File: src/rtl/keypad_scanner_if.sv
// ---------------------------------------------------------------------------
// keypad_scanner_if : keypad matrix lines plus the debounced key report
// Rev 1.0
// ---------------------------------------------------------------------------
`default_nettype none

interface keypad_scanner_if;
  logic [3:0] row_in;
  logic [3:0] col_out;
  logic       keypad_pressed;
  logic [4:0] key;
  logic       key_strobe;

  modport master (
    input  row_in,
    output col_out,
    output keypad_pressed,
    output key,
    output key_strobe
  );

  modport slave (
    output row_in,
    input  col_out,
    input  keypad_pressed,
    input  key,
    input  key_strobe
  );
endinterface

`default_nettype wire

File: src/rtl/keypad_scanner.sv
// ---------------------------------------------------------------------------
// keypad_scanner : 4x4 active-low keypad scan, ghost rejection and debounce
// Rev 1.0
// ---------------------------------------------------------------------------
`default_nettype none

module keypad_scanner #(
  parameter int SCAN_DIV = 4,
  parameter int DEBOUNCE = 3
) (
  input  logic             clk,
  input  logic             rst,
  keypad_scanner_if.master kp
);

  localparam int              DIV_W    = $clog2(SCAN_DIV);
  localparam int              CNT_W    = $clog2(DEBOUNCE + 1);
  localparam logic [DIV_W-1:0] DIV_LAST = DIV_W'(SCAN_DIV - 1);
  localparam logic [DIV_W-1:0] DIV_ONE  = DIV_W'(1);
  localparam logic [CNT_W-1:0] CNT_LAST = CNT_W'(DEBOUNCE);
  localparam logic [CNT_W-1:0] CNT_ONE  = CNT_W'(1);
  localparam logic [4:0]       KEY_NONE = 5'd31;

  typedef enum logic [1:0] {
    IDLE     = 2'd0,
    PRESS_DB = 2'd1,
    HELD     = 2'd2,
    REL_DB   = 2'd3
  } state_t;

  logic [3:0]       sync1;
  logic [3:0]       sync2;
  logic [DIV_W-1:0] div_cnt;
  logic [1:0]       col;
  logic [3:0]       col_drive;
  logic [15:0]      down;

  logic             slot_end;
  logic             frame_end;
  logic [15:0]      frame_down;
  logic [4:0]       hit_cnt;
  logic [3:0]       hit_idx;
  logic             one_hit;
  logic [4:0]       hit_code;

  state_t           state;
  logic [4:0]       cand;
  logic [CNT_W-1:0] cnt;
  logic             pressed;
  logic [4:0]       key_q;
  logic             strobe;

  function automatic logic [4:0] key_code(input logic [3:0] idx);
    logic [4:0] code;
    case (idx)
      4'd0:    code = 5'd1;
      4'd1:    code = 5'd2;
      4'd2:    code = 5'd3;
      4'd3:    code = 5'd10;
      4'd4:    code = 5'd4;
      4'd5:    code = 5'd5;
      4'd6:    code = 5'd6;
      4'd7:    code = 5'd11;
      4'd8:    code = 5'd7;
      4'd9:    code = 5'd8;
      4'd10:   code = 5'd9;
      4'd11:   code = 5'd12;
      4'd12:   code = 5'd14;
      4'd13:   code = 5'd0;
      4'd14:   code = 5'd15;
      default: code = 5'd13;
    endcase
    return code;
  endfunction

  assign slot_end  = (div_cnt == DIV_LAST);
  assign frame_end = slot_end && (col == 2'd3);

  always_ff @(posedge clk) begin
    if (rst) begin
      sync1     <= 4'b1111;
      sync2     <= 4'b1111;
      div_cnt   <= '0;
      col       <= 2'd0;
      col_drive <= 4'b1110;
    end else begin
      sync1 <= kp.row_in;
      sync2 <= sync1;
      if (slot_end) begin
        div_cnt   <= '0;
        col       <= col + 2'd1;
        col_drive <= ~(4'b0001 << (col + 2'd1));
      end else begin
        div_cnt <= div_cnt + DIV_ONE;
      end
    end
  end

  // down[r*4+c] holds the most recent sample of key (r,c)
  always_ff @(posedge clk) begin
    if (rst) begin
      down <= '0;
    end else if (slot_end) begin
      down[{2'd0, col}] <= ~sync2[0];
      down[{2'd1, col}] <= ~sync2[1];
      down[{2'd2, col}] <= ~sync2[2];
      down[{2'd3, col}] <= ~sync2[3];
    end
  end

  // Column 3 is still being sampled on the evaluation cycle, so take it live
  always_comb begin
    frame_down     = down;
    frame_down[3]  = ~sync2[0];
    frame_down[7]  = ~sync2[1];
    frame_down[11] = ~sync2[2];
    frame_down[15] = ~sync2[3];
  end

  always_comb begin
    hit_cnt = 5'd0;
    hit_idx = 4'd0;
    for (int i = 0; i < 16; i++) begin
      if (frame_down[i]) begin
        hit_cnt = hit_cnt + 5'd1;
        hit_idx = 4'(i);
      end
    end
  end

  assign one_hit  = (hit_cnt == 5'd1);
  assign hit_code = key_code(hit_idx);

  always_ff @(posedge clk) begin
    if (rst) begin
      state   <= IDLE;
      cand    <= 5'd0;
      cnt     <= '0;
      pressed <= 1'b0;
      key_q   <= KEY_NONE;
      strobe  <= 1'b0;
    end else begin
      strobe <= 1'b0;
      if (frame_end) begin
        case (state)
          IDLE: begin
            if (one_hit) begin
              cand <= hit_code;
              cnt  <= CNT_ONE;
              if (DEBOUNCE == 1) begin
                key_q   <= hit_code;
                pressed <= 1'b1;
                strobe  <= 1'b1;
                state   <= HELD;
              end else begin
                state <= PRESS_DB;
              end
            end
          end
          PRESS_DB: begin
            if (one_hit && hit_code == cand) begin
              if (cnt + CNT_ONE == CNT_LAST) begin
                key_q   <= cand;
                pressed <= 1'b1;
                strobe  <= 1'b1;
                state   <= HELD;
              end else begin
                cnt <= cnt + CNT_ONE;
              end
            end else if (one_hit) begin
              cand <= hit_code;
              cnt  <= CNT_ONE;
            end else begin
              state <= IDLE;
            end
          end
          HELD: begin
            if (!(one_hit && hit_code == key_q)) begin
              cnt <= CNT_ONE;
              if (DEBOUNCE == 1) begin
                pressed <= 1'b0;
                state   <= IDLE;
              end else begin
                state <= REL_DB;
              end
            end
          end
          default: begin
            // REL_DB: the held key reappearing is a bounce, not a new press
            if (one_hit && hit_code == key_q) begin
              state <= HELD;
            end else if (cnt + CNT_ONE == CNT_LAST) begin
              pressed <= 1'b0;
              state   <= IDLE;
            end else begin
              cnt <= cnt + CNT_ONE;
            end
          end
        endcase
      end
    end
  end

  assign kp.col_out        = col_drive;
  assign kp.keypad_pressed = pressed;
  assign kp.key            = key_q;
  assign kp.key_strobe     = strobe;

endmodule

`default_nettype wire
File: src/flat_wrapper.sv
// flat-port wrapper written by rule: the top's interface ports become plain ports
module keypad_scanner_flat 
#(
  parameter int SCAN_DIV = 4,
  parameter int DEBOUNCE = 3
)
  (clk, rst, kp_row_in, kp_col_out, kp_keypad_pressed, kp_key, kp_key_strobe);
  keypad_scanner_if kp_i ();
  input  logic clk;
  input  logic rst;
  input wire logic [$bits(kp_i.row_in)-1:0] kp_row_in;
  output wire logic [$bits(kp_i.col_out)-1:0] kp_col_out;
  output wire logic [$bits(kp_i.keypad_pressed)-1:0] kp_keypad_pressed;
  output wire logic [$bits(kp_i.key)-1:0] kp_key;
  output wire logic [$bits(kp_i.key_strobe)-1:0] kp_key_strobe;
  assign kp_i.row_in = kp_row_in;
  assign kp_col_out = kp_i.col_out;
  assign kp_keypad_pressed = kp_i.keypad_pressed;
  assign kp_key = kp_i.key;
  assign kp_key_strobe = kp_i.key_strobe;
  keypad_scanner #(.SCAN_DIV(SCAN_DIV), .DEBOUNCE(DEBOUNCE)) u_core (.clk(clk), .rst(rst), .kp(kp_i));
endmodule
File: config.mk
export PLATFORM = ihp-sg13g2
export DESIGN_NAME = keypad_scanner_flat
export DESIGN_NICKNAME = d
export VERILOG_FILES = /design/src/rtl/keypad_scanner_if.sv /design/src/rtl/keypad_scanner.sv /design/src/flat_wrapper.sv
export SDC_FILE = /design/constraint.sdc
export NUM_CORES = 1
export LEC_CHECK = 0
export BUFFER_PORTS_ARGS = -buffer_cell sg13g2_buf_2
export CELL_PAD_IN_SITES_DETAIL_PLACEMENT = 0
export CELL_PAD_IN_SITES_GLOBAL_PLACEMENT = 2
export CORE_UTILIZATION = 30
export CTS_CLUSTER_SIZE = 7
export DETAILED_ROUTE_END_ITERATION = 6
export PLACE_DENSITY_LB_ADDON = 0.1
export SYNTH_ARGS = -nofsm -noshare
export SYNTH_HDL_FRONTEND = slang
export SYNTH_SLANG_ARGS = --single-unit
File: constraint.sdc
create_clock -name clk -period 2.8 [get_ports clk]
set_input_delay 0 -clock clk [delete_from_list [all_inputs] [get_ports clk]]
set_output_delay 0 -clock clk [all_outputs]
set_load 0.02 [all_outputs]
==> results.cfg <==
[floorplanning]
die_x_um = 163
nWellTaps = 0
die_area_mm2 = 0.0265
rows = 33
ios = 17
core_area_mm2 = 0.0159
die_h_um = 163
initial_core_util_pct = 30.9

[critical_path]
cp_max_fo = 8
rr_startpoint = u_core.sync2[2]$_SDFF_PP1_
worstSetupStartpointType = flop
rrSetupSlack_ps = 470
critPathArrivalTime_ps = 2440
worst_r2r_endpoint = u_core.kp.key[2]$_SDFFE_PP1P_
crit_required_ps = 2900
crit_path_end_kind = flop
r2r.worst_path.cells = 11
path_class = flop to flop

[route]
wl_metal4_um = 144
num_vias = 2394
firstDrtPassIters = 4
wl_per_cell_um = 23.0
ant_nets = 0
drt_iter0_drc = 118
drc = 0
vias_per_cell = 5.75
wl_metal3_um = 4420
wl_metal2_um = 5000
wl_um = 9570

[timing]
hold_ws_ps = 26.5
max_clock_freq_ghz = 0.429
slew_viol_final = 0
slew_headroom_pct = 84.0
post-route-min-period_ps = 2330
setup_viol = 0
drv_fanout = 0
fin_skew_ps = 10.3
finalSetupTns_ps = 0
fin_crit_sh_pct = 83.3
rsz0062_at_grt = false
hold_viol = 0
worst_slew_pin_slew_ps = 402

[placement]
gp_congestion = 0.473
dp_cells = 398
dp_hpwl_um = 7470
io_buffers = 16

[global_routing]
antenna_found_initial = 0
grt_start_max_net_pins = 9
grt_first_pass_wirelength_um = 15700
grt_pass1_vias = 2514
grt-ovfl-total = 0
track_usage_pct = 5.26

[worst_hold_path]
min_to = u_core.kp.col_out[3]$_SDFFE_PP1P_
hold_depth = 3
min_from = rst
min_path_type = primary input to flop

[synthesis]
ys.flop_type = dfrbpq_1
ys_ff_latch = 43
synth_area_mm2 = 0.00490
yosysSeqAreaShare_pct = 43.0
yosysUniqueCellTypes = 30
netlist_instances = 337
synth_warnings = 1
avgSynthCellArea_um2 = 14.5

[clock_network]
cts_buffer_depth = 2
cts_resized = 0
clk_pin_slew_ps = 50
tritoncts.num_buffers = 9
cts_root_buffer = buf_4
cts.sinks = 43
postCtsSetupRepairBufs = 0
clock_tree.htree_level_count = 3
cts_tree = built
clk_latency_ps = 240

[layout]
final_common_cell = nor2_1
multiInputGateArea_mm2 = 0.00258
diodes = 0
layout_common_cells = nor2_1 (45), dfrbpq_1 (43), tiehi (43)
final_nets = 419
nFillCells = 1071
layout-drive-gt1-share_pct = 7.45
regArea_mm2 = 0.00211
fin_cells = 416
syn_to_final_growth_pct = 13.7

[power_and_ir_drop]
sw_frac_of_total_pct = 19.7
p_leak_uw = 0.655
p_clk_share_pct = 22.0
pwr-share-seq_pct = 66.2
internal_power_uw = 998
ir_worst_vdd_v = 0.00172
power.switching_uw = 246
p_per_area_mw_per_mm2 = 223
comb_power_share_pct = 11.8

[flow_run]
maxCapViolCount = 0

[outcome]
outcome = finished, final reports clean
==> final cells by class <==
| cell class | instances | share of cell area (%) |
|---|---|---|
| multi-input cells | 264 | 46.3 |
| flip-flops and latches | 43 | 37.8 |
| repair buffers | 38 | 6.12 |
| tie cells | 43 | 5.60 |
| clock buffers | 9 | 2.34 |
| inverters | 14 | 1.37 |
| clock inverters | 5 | 0.488 |
==> repair_timing <==
item,4_1_cts,5_1_grt
setup endpoints to repair,0,0
hold buffers,4,0
endpoints found under the hold margin,4,0
==> per-layer routing <==
metal,GRT usage [%],share of wire (%),vias to the layer above
Metal5,0,0,-
Metal1,-,-,1307
Metal2,12.7,52,1063
Metal3,8.76,46,24
Metal4,0,1.5,0
==> power groups by stage <==
stage          sequential [µW]  clock (µW)  combinational (µW)
2_1_floorplan              833           0                 111
3_3_place_gp               835           0                 144
3_5_place_dp               835           0                 143
4_1_cts                    824         295                 147
5_1_grt                    824         318                 167
6_report                   824         274                 146
==> cell families after synthesis <==
group / share of synthesized area (%)
and+or+nand+nor: 31.7
AOI/OAI and AO/OA: 13.4
DFF: 43.0
buffers and inverters: 4.22
xor gates and xnor gates: 4.74
muxes: 2.74
other: 0.148
==> per-stage QoR <==
stage | power [µW] | instance area, µm² | worst slack (ps) | utilization (%)
floorplan | 943 | 5200 | 799 | -
global placement | 979 | 5350 | 517 | 33.7
detailed placement | 978 | 5350 | 489 | 33.7
CTS | 1270 | 5570 | 470 | 35.1
global route | 1310 | 5570 | 212 | 35.1
finish | 1240 | 5570 | 468 | 35.1
==> state kept, by name, summed over array words and instances, names as in the netlist <==
register                  count
u_core.down                  12
u_core.kp.key                 5
u_core.cand                   4
u_core.kp.col_out             4
u_core.sync1                  4
u_core.sync2                  4
u_core.cnt                    2
u_core.col                    2
u_core.div_cnt                2
u_core.state                  2
u_core.kp.key_strobe          1
u_core.kp.keypad_pressed      1
==> how the worst max path moves through the flow <==
stage	startpoint	endpoint	slack (ps)	depth (start not counted)
6_report	u_core.sync2[2]$_SDFF_PP1_	u_core.kp.key[2]$_SDFFE_PP1P_	470	11
5_1_grt	u_core.sync2[2]$_SDFF_PP1_	u_core.kp.key[3]$_SDFFE_PP1P_	210	11
4_1_cts	u_core.sync2[2]$_SDFF_PP1_	u_core.kp.key[2]$_SDFFE_PP1P_	470	11
3_5_place_dp	u_core.down[5]$_SDFFE_PP0P_	u_core.kp.key[3]$_SDFFE_PP1P_	490	10
3_3_place_gp	u_core.down[5]$_SDFFE_PP0P_	u_core.kp.key[3]$_SDFFE_PP1P_	520	10
2_1_floorplan	u_core.sync2[0]$_SDFF_PP1_	u_core.cand[2]$_SDFFE_PP0P_	800	11
==> synthesized netlist by cell type, types with 10 or more instances <==
cell type / number / area (µm²)
nor3_1: 14 / 127
xnor2_1: 16 / 232
o21ai_1: 28 / 254
nor2_1: 45 / 327
nand3_1: 16 / 145
nand2b_1: 12 / 109
nand2_1: 31 / 225
or2_1: 12 / 109
buf_1: 11 / 79.8
a21oi_1: 18 / 163
dfrbpq_1: 43 / 2110
nand4_1: 10 / 109
inv_1: 14 / 76.2
==> worst max-delay path, stage by stage, from the launching register on <==
cell	delay, ps
dfrbpq_1	240
buf_1	140
nor2b_1	170
nand2_1	130
nor3_1	220
a221oi_1	220
xnor2_1	140
a21o_1	140
nor3_1	300
and3_1	310
nand2b_1	110
nand3_1	80
Power figures use the tool's default switching activity.
